==> config.mk <==
export PLATFORM = asap7
export DESIGN_NAME = pipeline_stall_ctrl
export DESIGN_NICKNAME = d
export VERILOG_FILES = /design/src/rtl/pipeline_stall_ctrl.sv
export SDC_FILE = /design/constraint.sdc
export NUM_CORES = 1
export LEC_CHECK = 0
export BUFFER_PORTS_ARGS = -buffer_cell BUFx3_ASAP7_75t_R
export CORE_ASPECT_RATIO = 1.1
export CORE_MARGIN = 3
export CORE_UTILIZATION = 30
export CORNER = WC
export DETAILED_ROUTE_END_ITERATION = 10
export PLACE_DENSITY_LB_ADDON = 0.15
export SLEW_MARGIN = 20
export SYNTH_ARGS = -nofsm -noshare
export SYNTH_HDL_FRONTEND = slang
export SYNTH_SLANG_ARGS = --single-unit
==> constraint.sdc <==
# times in ps, capacitances in fF
create_clock -name clock -period 950 [get_ports clock]
set_input_delay 47.5 -clock clock [delete_from_list [all_inputs] [get_ports clock]]
set_output_delay 47.5 -clock clock [all_outputs]
set_load 3 [all_outputs]
==> src/rtl/pipeline_stall_ctrl.sv <==
// Hazard and stall sequencer for the 5-stage pipeline: multdiv start/wait,
// load-use interlock, taken-branch flush and a saturating stall counter.
module pipeline_stall_ctrl #(
  parameter int MD_TIMEOUT = 40
) (
  input  logic        clock,
  input  logic        reset,
  input  logic [31:0] fd_inst,
  input  logic [31:0] dx_inst,
  input  logic        branch_taken,
  input  logic        multdiv_ready,
  output logic        pc_en,
  output logic        fd_en,
  output logic        dx_en,
  output logic        fd_flush,
  output logic        dx_flush,
  output logic        xm_bubble,
  output logic        multdiv_start,
  output logic        md_timeout,
  output logic [31:0] stall_count,
  output logic [1:0]  state_dbg
);

  localparam int CW = $clog2(MD_TIMEOUT + 1);
  localparam logic [CW-1:0] CNT_LAST = CW'(MD_TIMEOUT - 1);

  typedef enum logic [1:0] {S_IDLE = 2'd0, S_BUSY = 2'd1, S_DONE = 2'd2} state_e;

  state_e        state_q, state_d;
  logic [CW-1:0] cnt_q, cnt_d;
  logic          md_timeout_q, md_timeout_d;
  logic [31:0]   stall_count_q, stall_count_d;

  logic [4:0] fd_op, fd_rd, fd_rs, fd_rt;
  logic [4:0] dx_op, dx_rd, dx_aluop;
  logic       dx_muldiv, dx_load, load_use, start_raw;

  // Low bits of both instructions and the D/X source fields play no part here.
  logic unused_bits;
  assign unused_bits = ^{fd_inst[11:0], dx_inst[21:7], dx_inst[1:0]};

  always_comb begin
    fd_op    = fd_inst[31:27];
    fd_rd    = fd_inst[26:22];
    fd_rs    = fd_inst[21:17];
    fd_rt    = fd_inst[16:12];
    dx_op    = dx_inst[31:27];
    dx_rd    = dx_inst[26:22];
    dx_aluop = dx_inst[6:2];

    dx_muldiv = (dx_op == 5'b00000) && (dx_aluop == 5'b00110 || dx_aluop == 5'b00111);
    dx_load   = (dx_op == 5'b01000) && (dx_rd != 5'd0);

    // dx_load already excludes r0, so a zero source can never match.
    load_use = 1'b0;
    if (dx_load) begin
      if ((fd_op == 5'b00000 || fd_op == 5'b00101 || fd_op == 5'b01000 ||
           fd_op == 5'b00111 || fd_op == 5'b00010 || fd_op == 5'b00110) && fd_rs == dx_rd)
        load_use = 1'b1;
      if (fd_op == 5'b00000 && fd_rt == dx_rd)
        load_use = 1'b1;
      if ((fd_op == 5'b00111 || fd_op == 5'b00010 || fd_op == 5'b00110 ||
           fd_op == 5'b00100) && fd_rd == dx_rd)
        load_use = 1'b1;
    end
  end

  always_comb begin
    state_d      = state_q;
    cnt_d        = cnt_q;
    md_timeout_d = 1'b0;
    start_raw    = 1'b0;
    pc_en        = 1'b1;
    fd_en        = 1'b1;
    dx_en        = 1'b1;
    fd_flush     = 1'b0;
    dx_flush     = 1'b0;
    xm_bubble    = 1'b0;

    case (state_q)
      S_BUSY: begin
        cnt_d = cnt_q + CW'(1);
        if (multdiv_ready) begin
          state_d = S_DONE;
        end else if (cnt_q == CNT_LAST) begin
          state_d      = S_DONE;
          md_timeout_d = 1'b1;
        end
      end
      S_DONE: state_d = S_IDLE;
      default: begin
        if (dx_muldiv) begin
          start_raw = 1'b1;
          state_d   = S_BUSY;
          cnt_d     = '0;
        end
      end
    endcase

    // Branch outranks load-use; the X-stage redirect squashes both younger stages.
    if (state_q == S_BUSY || start_raw) begin
      pc_en     = 1'b0;
      fd_en     = 1'b0;
      dx_en     = 1'b0;
      xm_bubble = 1'b1;
    end else if (branch_taken) begin
      fd_flush = 1'b1;
      dx_flush = 1'b1;
    end else if (load_use) begin
      pc_en    = 1'b0;
      fd_en    = 1'b0;
      dx_flush = 1'b1;
    end

    stall_count_d = stall_count_q;
    if (!pc_en && stall_count_q != 32'hFFFF_FFFF)
      stall_count_d = stall_count_q + 32'd1;
  end

  always_ff @(posedge clock or negedge reset) begin
    if (!reset) begin
      state_q       <= S_IDLE;
      cnt_q         <= '0;
      md_timeout_q  <= 1'b0;
      stall_count_q <= '0;
    end else begin
      state_q       <= state_d;
      cnt_q         <= cnt_d;
      md_timeout_q  <= md_timeout_d;
      stall_count_q <= stall_count_d;
    end
  end

  assign multdiv_start = start_raw & reset;
  assign md_timeout    = md_timeout_q;
  assign stall_count   = stall_count_q;
  assign state_dbg     = state_q;

endmodule
Word-level counts from Yosys, hierarchy flattened
Index checks and enable logic that the tools add are counted.
- flip-flop bits (word level): 41
- input bits: 68
- output and inout port bits: 42
- word-level logic and storage cells: 75
- add/sub/neg operators: 2
- bitwise gates (word level): 2
- reduce and logical (&&, ||, !) cells: 25
- eq/ne operators: 17
- mux-type cells: 25
- operator list (operator ; number):
    32-bit by 1-bit adder with 32-bit output, second input constant ; 1
    32-bit != test, second input constant ; 1
    5-bit by 3-bit == test with 1-bit output, second input constant ; 6
    1-bit two-way mux ; 19
    5-bit == test ; 3
    6-bit case mux with 2 select lines ; 1
    5-bit by 4-bit == test with 1-bit output, second input constant ; 2
    5-bit logical NOT ; 2
    1-bit logical OR ; 10
    6-bit by 1-bit adder with 6-bit output, second input constant ; 1
    6-bit == test, second input constant ; 1
    1-bit logical AND ; 6
    2-bit two-way mux ; 3
    6-bit two-way mux ; 1
    5-bit by 2-bit == test with 1-bit output, second input constant ; 1
    5-bit nonzero test ; 1
    2-bit case mux with 2 select lines ; 1
    2-bit AND reduction ; 2
    3-bit != test, second input constant ; 1
    3-bit nonzero test ; 1
    2-bit by 1-bit == test with 1-bit output, second input constant ; 1
    2-bit == test, second input constant ; 1
    2-bit nonzero test ; 1
    2-bit OR reduction ; 1
    3 further kinds ; 3

Logic depth before layout (Yosys ltp)
Gate-level depths: netlist (run 1).
- word-level depth: 16
- depth in mapped cells: 9
- gate-level depth less buffers: 7

Least setup slack after synthesis (run 1)
No wires, ideal clock.
- path type: flip-flop to flip-flop
- start: register stall_count_q[0], in the netlist stall_count[0]
- end: register stall_count_q[26], in the netlist stall_count[26]
- arrival time: 489.2 ps
- library setup time: 39.3 ps
- period minus slack after synthesis: 528.4 ps
- buffers on the path: 2
- data required time: 910.7 ps
- slack: 421.6 ps
- stages on the path, launching flop included: 10
- cell sequence: DFFASRHQNx1 -> OR4x1 -> OR4x1 -> OR4x1 -> NOR2x1 -> AO21x2 -> BUFx6f -> BUFx6f -> NOR2x2 -> AOI22x1
- longest elaborated chain between the ends: 2
- elaborated cells between the ends (all ways): 3
- those cells by class: add/sub: 1; eq/ne: 1; reduce/logical: 1
- RTL lines (what ; RTL line ; source):
    start: declaration ; 32 ; logic [31:0] stall_count_q, stall_count_d;
    start signal: assignment ; 130 ; stall_count_q <= stall_count_d;
    parallel branches: the longest is 2 deep, another holds 32-bit by 1-bit adder with 32-bit output ; n/a ;
Parallel ways; which one is timed is not known.
A chain may end at the register's enable or synchronous reset.

Worst setup path in the final report (run 1)
- start: register stall_count_q[0], in the netlist stall_count[0]
- end: register stall_count_q[15], in the netlist stall_count[15]
Same word-level chain as after synthesis.

==> run metrics, run 1 <==
status finished, final reports clean; max cap viols 0; final hold vios 0; first-pass GRT wire length between 1000 and 1500 um; asr flop ratio synth 100%; H-tree depth 2; die area around 290 um^2; Avg Inst Size Synth between 0.1 and 0.15 um^2; Mapped Area ~36 um^2; commonest non-fill, non-tap cells in the layout BUFx3 (79), INVx1 (47), DFFASRHQNx1 (41), TIEHIx1 (41), OR3x1 (27); clk buf depth 2; WL M4 approximately 190 um; final wirelength 898 um; Net Sw Frac about 31%; sequential area share after synthesis roughly 43%; detailed-route DRC error count 0; Tot GR Track Use 3.70%; vias in the first global route between 2000 and 3000; post-DP HPWL between 700 and 800 um; Initial Util 31.4%; clk sink count between 40 and 50; hold_buf cts 4; placeable core area 116 um^2; DRT M2 WL 299 um; P_int approximately 0.051 mW; R2R Setup Slk between 300 and 400 ps; routed wl M3 366 um; HP Class in2async; die height between 15 and 20 um; Least-Margin Pin Slew a little over 200 ps; min cycle time layout 630 ps; First DRT Iteration DRCs 70; post-CTS resize count 0; Synth cell types 29; CTS tree built; Die W 16.5 um; YS warnings 1; I/O pins between 100 and 150; Gate power share a little under a quarter; Max Slew Vio Count 0; maximum vdd drop about 1100 uV; final setup violation count 0; Non-Filler Instances around 460; WP data required about 1000 ps; Setup crit start kind register; CP arrival around 700 ps; gr ovfl total 0; RSZ-0062 raised after global routing no; Relative slew margins around 35%; Clock Latency Late Sink just over 80 ps; static leakage roughly 560 nW; DR WL/cell slightly below 2 um; dpl cells roughly 450; TritonCTS Buffers 5; critical path class reg2reg; Gate Count Post-Synth approximately 260; P per Cell Area between 1500 and 2000 nW/um^2; FMAX ~1.6 GHz; Layout Nets between 400 and 500; Tcrit/Tclk final 66.3%; Post-CTS Setup Inserts 0; commonest non-fill, non-tap cell in the layout BUFx3; share of layout cells above drive strength 1 between 40% and 50%; Flop pwr share roughly 45%; Final Wtd Congestion 0.515; Clock transition at path regs between 30 and 40 ps; largest net degree at the start of global routing 31; #FFs+latches synth between 40 and 50; post-route clock skew about 8.1 ps; 1st-pass router iterations 2; Clk pwr share between 30% and 40%; post-route setup TNS 0 ps; Routed Antenna Nets 0; n_diodes 0; std cell rows a little over 40; Area growth, synth to finish 31.4%; via count 2702; Psw between 0.02 and 0.025 mW; Top FF cell, synth DFFASRHQNx1; Final Hold Slack roughly 7.5 ps; crit end category register; Via-to-Cell Ratio between 5 and 6; critical-path maximum fanout 30; Port Buffers just under 80; root buffer cell BUFx4
[through the flow]
stage	instance area (um^2)	total power [mW]	utilization, %	setup slack, ps
2_1_floorplan	38.2	0.0439	-	422
3_3_place_gp	46.8	0.0506	40.3	314
3_5_place_dp	46.8	0.0507	40.3	312
4_1_cts	47.8	0.0747	41.2	310
5_1_grt	47.8	0.0768	41.2	293
6_report	47.8	0.0736	41.2	320
[cell usage after synthesis, drive strengths merged, types with 2 or more instances]
| cell type | number | area, um^2 |
|---|---|---|
| XOR2 | 15 | 2.41 |
| AO21 | 8 | 0.714 |
| NOR2 | 11 | 1.08 |
| INV | 47 | 2.06 |
| AOI21 | 5 | 0.583 |
| OR4 | 23 | 2.35 |
| AND3 | 3 | 0.262 |
| DFFASRHQN | 41 | 15.5 |
| OR2 | 7 | 0.612 |
| BUF | 8 | 0.758 |
| OA211 | 2 | 0.233 |
| OR5 | 5 | 0.583 |
| OA21 | 9 | 0.919 |
| XNOR2 | 18 | 2.93 |
| AND2 | 9 | 0.787 |
| OAI21 | 8 | 0.933 |
| NAND2 | 6 | 0.525 |
| OR3 | 27 | 2.36 |
[critical path, cell delays in order, from the launching register on]
cell	delay, ps
DFFASRHQNx1	121
OR4x1	87
OR4x1	77
OR4x1	74
NOR2x1	20
AO21x2	100
NOR2x1	59
XNOR2x2	54
[state kept, by name, indices dropped and copies added, names as in the netlist]
signal,count
cnt_q,6
md_timeout,1
state_dbg,2
stall_count,32
[metal layers]
metal	global-route usage, %	up-vias	share of wire [%]
M7	0	-	0
M6	0	0	0
M5	1.03	0	4.5
M4	4.53	38	21
M3	6.20	139	41
M2	6.77	1474	33
M1	-	1051	-
[layout make-up]
cell class | count | area [um^2]
sequential | 41 | 15.5
clock inverter | 1 | 0.0875
timing repair buffer | 84 | 7.28
fill | 610 | 68.1
inverter | 47 | 2.06
tie | 41 | 1.79
clock buffer | 6 | 0.685
tap | 82 | 2.39
multi-input combinational | 161 | 18.0
[path summary, 6_finish.rpt]
kind	startpoint	endpoint	depth (start not counted)
max in group asynchronous	reset	state_dbg[0]	4
min in group clock	multdiv_ready	md_timeout	4
hold reg to reg	stall_count[31]	stall_count[30]	1
setup / recovery	stall_count[0]	stall_count[15]	7
hold / removal	reset	stall_count[8]	3
setup reg to reg	stall_count[0]	stall_count[15]	7
[logic make-up (layout without fill, tap and decap cells)]
logic type               Yosys count  after routing  synth area share, %
AND/OR/NAND/NOR                   92             92                 23.8
flip-flops                        41             41                 42.7
buffers and inverters             55            138                 7.73
AO/OA/AOI/OAI                     35             35                 10.7
other                              1             41                0.120
XOR/XNOR                          33             33                 14.7
adder cells (fa/ha/maj)            1              1                0.360
[power by group through the flow]
stage,clock network (mW),registers (mW),logic (mW)
global placement,0,0.0339,0.0167
global route,0.0259,0.0331,0.0179
floorplan,0,0.0337,0.0102
CTS,0.0246,0.0330,0.0170
finish,0.0238,0.0330,0.0168
detailed placement,0,0.0339,0.0168
(Power assumes the default switching activity.)
==> inputs of run 2 (changes only) <==
==> constraint.sdc (replaced) <==
# times in ps, capacitances in fF
create_clock -name clock -period 603 [get_ports clock]
set_input_delay 30.15 -clock clock [delete_from_list [all_inputs] [get_ports clock]]
set_output_delay 30.15 -clock clock [all_outputs]
set_load 3 [all_outputs]
==> run metrics, run 2 (synthesized netlist as in run 1, its figures left out) <==
status finished, final reports clean; 1st-pass router iterations 4 (+2); FMAX 1.81 GHz (+14%); Die W 16.5 um (unchanged); share of layout cells above drive strength 1 42.0% (+1.8 points); first-pass GRT wire length 1370 um (-0.22%); detailed-route DRC error count 0 (unchanged); largest net degree at the start of global routing 22 (-29%); Max Slew Vio Count 0 (unchanged); post-route clock skew 6.10 ps (-1.97 ps); Clock transition at path regs 36 ps (about the same); Fill cells 665 (+9.0%); post-CTS resize count 0 (unchanged); Non-Filler Instances 475 (+2.6%); Area growth, synth to finish 34.2%; post-DP HPWL 760 um (+2.1%); DR WL/cell 1.92 um (-0.90%); final wirelength 913 um (+1.7%); Tcrit/Tclk final 91.7% (+25 points); Placed Area 47.7 um^2 (+2.0%); post-route setup TNS 0 ps (unchanged); crit end category register; critical-path maximum fanout 11 (-63%); H-tree depth 2 (unchanged); Routed Antenna Nets 0 (unchanged); Net Sw Frac 30.3% (-0.29 points); P_int 0.0821 mW (+62%); static leakage 585 nW (+4.0%); dpl cells 463 (+2.4%); Port Buffers 79 (unchanged); Clock Latency Late Sink 82 ps (about the same); I/O pins 110 (unchanged); Final Wtd Congestion 0.517 (+0.31%); placeable core area 116 um^2 (unchanged); maximum vdd drop 1550 uV (+43%); setup ws final 49.8 ps (-270 ps); Final Hold Slack 13.0 ps (+5.42 ps); clk buf depth 2 (unchanged); R2R Setup Slk 50 ps (-270 ps); die area 290 um^2 (unchanged); WP data required 658 ps (-349 ps); std cell rows 41 (unchanged); critical path class reg2reg; CTS tree built; Relative slew margins 54.9% (+19 points); commonest non-fill, non-tap cells in the layout BUFx3 (79), INVx1 (47), DFFASRHQNx1 (41), TIEHIx1 (41), OR3x1 (27); Setup crit start kind register; n_diodes 0 (unchanged); RSZ-0062 raised after global routing no; max cap viols 0 (unchanged); Gate power share 24.5% (+1.7 points); fin area 48.8 um^2 (+2.1%); Psw 0.0360 mW (+60%); First DRT Iteration DRCs 38 (-46%); TritonCTS Buffers 5 (unchanged); gr ovfl total 0 (unchanged); DP Worst Slack 47.5 ps (-265 ps); final hold vios 0 (unchanged); Via-to-Cell Ratio 5.63 (-3.6%); root buffer cell BUFx4; Layout Nets 460 (+2.4%); Flop pwr share 42.9% (-1.9 points); commonest non-fill, non-tap cell in the layout BUFx3; via count 2673 (-1.1%); clk sink count 41 (unchanged); max reg flops 32 (unchanged); Least-Margin Pin Slew 144 ps (-62.2 ps); Clk pwr share 32.6% (+0.2 points); HP Class in2async; P per Cell Area 2430 nW/um^2 (+58%); Initial Util 31.4% (unchanged); final setup violation count 0 (unchanged); CP arrival 608 ps (-79 ps); vias in the first global route 2586 (-2.0%); Tot GR Track Use 3.74% (+0.040 points); die height 17.6 um (unchanged); min cycle time layout 553 ps (-77.1 ps)
[run 2: metrics by stage]
stage / util, % / total power [mW]
after floorplan: - / 0.0689
after detailed placement: 41.1 / 0.0814
after global routing: 42.1 / 0.124
after CTS: 42.1 / 0.120
after global placement: 41.1 / 0.0812
final: 42.1 / 0.119
[run 2: area by class of cell]
class	count	area, um^2	share of cell area [%]
multi-input combinational	161	18.0	36.9
sequential	41	15.5	31.8
timing repair buffer	95	8.22	16.8
tap	82	2.39	4.90
inverter	47	2.06	4.21
tie	41	1.79	3.67
clock buffer	7	0.758	1.55
clock inverter	1	0.0729	0.149
[run 2: final timing paths]
check,from,endpoint,cells past startpoint
worst max-delay path,stall_count[11],stall_count[22],8
worst min-delay path,reset,stall_count[22],3
worst max register to register,stall_count[11],stall_count[22],8
worst min register to register,stall_count[31],stall_count[30],1
max in group asynchronous,reset,stall_count[9],3
min in group clock,multdiv_ready,md_timeout,5
[run 2: routing by layer]
metal / GRT usage (%) / up-vias / routed length (um)
M2: 6.77 / 1434 / 319
M5: 1.14 / 0 / 39
M4: 4.72 / 36 / 197
M1: - / 1074 / -
M3: 6.14 / 129 / 357
M6: 0 / 0 / 0
M7: 0 / - / 0
[run 2: power groups by stage]
stage | sequential (mW) | clock, mW | combinational (mW)
floorplan | 0.0530 | 0 | 0.0159
global placement | 0.0524 | 0 | 0.0289
detailed placement | 0.0524 | 0 | 0.0290
CTS | 0.0510 | 0.0399 | 0.0294
global route | 0.0511 | 0.0418 | 0.0308
finish | 0.0509 | 0.0387 | 0.0290
[run 2: worst max-delay path, cell delays in order, from the launching register on]
cell         delay, ps
DFFASRHQNx1        107
OR5x1               79
OR4x1               74
OR4x1               74
NOR2x1              19
AO21x2              48
BUFx6f              47
OR4x1               36
OA211x2             41
[run 2: repair_timing]
action | in CTS | in global routing
hold buffers | 4 | 0
setup buffers | 0 | 0
endpoints found under the hold margin | 23 | 0
==> inputs of run 3 (changes only) <==
--- a/config.mk
+++ b/config.mk
@@ -6,7 +6,6 @@
 export NUM_CORES = 1
 export LEC_CHECK = 0
 export BUFFER_PORTS_ARGS = -buffer_cell BUFx3_ASAP7_75t_R
-export CORE_ASPECT_RATIO = 1.1
 export CORE_MARGIN = 3
 export CORE_UTILIZATION = 30
 export CORNER = WC
==> constraint.sdc (replaced) <==
# times in ps, capacitances in fF
create_clock -name clock -period 603 [get_ports clock]
set_input_delay 30.15 -clock clock [delete_from_list [all_inputs] [get_ports clock]]
set_output_delay 30.15 -clock clock [all_outputs]
set_load 2 [all_outputs]
==> run metrics, run 3 (synthesized netlist as in run 1, its figures left out) <==
Die W 17.0 um (+3.1%); Via-to-Cell Ratio 5.84 (+3.8%); 1st-pass router iterations 2 (-2); Setup crit start kind register; Non-Filler Instances 468 (-1.5%); max reg flops 32 (unchanged); Final Util 42.0% (-0.13 points); die area 290 um^2 (about the same); Clock Latency Late Sink 81 ps (about the same); std cell rows 39 (-4.9%); max cap viols 0 (unchanged); status finished, final reports clean; post-DP HPWL 738 um (-3.0%); fin area 48.5 um^2 (-0.78%); crit end category register; Max Slew Vio Count 0 (unchanged); first-pass GRT wire length 1380 um (+0.66%); RSZ-0062 raised after global routing no; TritonCTS Buffers 5 (unchanged); Area growth, synth to finish 33.1%; Cell Chain, Critical Path OR4x1 -> OR4x1 -> OR4x1 -> NOR2x1 -> AO21x2 -> BUFx6f -> OR3x1 -> XNOR2x2; static leakage 579 nW (-1.1%); DR WL/cell 1.91 um (-0.84%); Tcrit/Tclk final 93.1% (+1.3 points); Final Wtd Congestion 0.514 (-0.56%); I/O pins 110 (unchanged); vias in the first global route 2613 (+1.0%); root buffer cell BUFx4; largest net degree at the start of global routing 31 (+41%); commonest non-fill, non-tap cells in the layout BUFx3 (79), INVx1 (47), DFFASRHQNx1 (41), TIEHIx1 (41), OR3x1 (27); CP max stage cell DFFASRHQNx1; die height 17.0 um (-3.1%); sequential standard cell area 15.5 um^2 (unchanged); Relative slew margins 37.8% (-17 points); Port Buffers 79 (unchanged); Clock transition at path regs 37 ps (about the same); n_diodes 0 (unchanged); most used cell, CP OR4x1; final hold vios 0 (unchanged); CP arrival 615 ps (+7 ps); final setup violation count 0 (unchanged); maximum vdd drop 1830 uV (+17%); setup ws final 41.7 ps (-8.09 ps); HP Class in2reg; post-route clock skew 5.55 ps (-0.545 ps); DP Worst Slack 46.3 ps (-1.18 ps); detailed-route DRC error count 0 (unchanged); P per Cell Area 2410 nW/um^2 (-0.71%); dpl cells 456 (-1.5%); critical-path maximum fanout 30 (+19); Fill cells 625 (-6.0%); Placed Area 47.3 um^2 (-0.86%); min cycle time layout 561 ps (+8.09 ps); Design Power 0.117 mW (-1.5%); WP data required 657 ps (about the same); Initial Util 31.5% (+0.15 points); Routed Antenna Nets 0 (unchanged); Final Hold Slack 17.7 ps (+4.71 ps); H-tree depth 2 (unchanged); Layout Nets 458 (-0.43%); share of layout cells above drive strength 1 41.5% (-0.45 points); Critical Path Max Stage Delay 105 ps (about the same); CP top delay family simple AND/OR/NAND/NOR gates; Least-Margin Pin Slew 199 ps (+54.8 ps); CTS tree built; FMAX 1.78 GHz (-1.4%); via count 2734 (+2.3%); First DRT Iteration DRCs 32 (-16%); Tot GR Track Use 3.73% (-0.011 points); commonest non-fill, non-tap cell in the layout BUFx3; multi-input logic area 18.0 um^2 (unchanged); gr ovfl total 0 (unchanged); CP bufs+invs 1 (unchanged); post-route setup TNS 0 ps (unchanged); final wirelength 892 um (-2.3%); placeable core area 115 um^2 (-0.46%); clk buf depth 2 (unchanged); critical path class reg2reg; clk sink count 41 (unchanged)
==> run 3: cell types whose count changed in the layout (fill, tap and decap cells not counted), sizes merged <==
cell  before  now
BUF      102   99
==> run 3: routing by layer <==
layer  GRT usage, %  wire length, um
M2             7.36              315
M3             6.22              356
M4             4.01              183
M5            0.994               36
M7                0                0
M6                0                0
==> run 3: repair_timing <==
item	4_1_cts	5_1_grt
hold buffers	5	0
resized for setup	0	0
setup buffers	0	0
setup endpoints to repair	0	0
hold endpoints to repair	13	0
==> run 3: worst paths after layout <==
path	to	slack, ps	start	cells past startpoint
min in group asynchronous	stall_count[21]	21	reset	4
hold reg to reg	stall_count[27]	90	stall_count[27]	1
max in group asynchronous	state_dbg[0]	498	reset	4
hold / removal	md_timeout	18	multdiv_ready	5
setup reg to reg	stall_count[9]	42	stall_count[2]	8
setup / recovery	stall_count[9]	42	stall_count[2]	8
==> run 3: tightest hold or removal path, cell delays in order <==
cell    delay (ps)
BUFx2           19
BUFx3           22
BUFx2           23
INVx1            8
AND3x1          22
==> run 3: final cells by class <==
cell class,instances,area share (%)
Tap cell,78,4.69
Clock buffer,6,1.47
Clock inverter,1,0.150
Multi-Input combinational cell,161,37.2
Inverter,47,4.24
Tie cell,41,3.70
Sequential cell,41,32.1
Timing Repair Buffer,93,16.5
==> run 3: where the power goes <==
part	total (mW)	internal, mW	switching, mW
clock network	0.0381	0.0177	0.0203
registers	0.0509	0.0488	0.00201
logic	0.0278	0.0149	0.0125
total	0.117	0.0815	0.0348
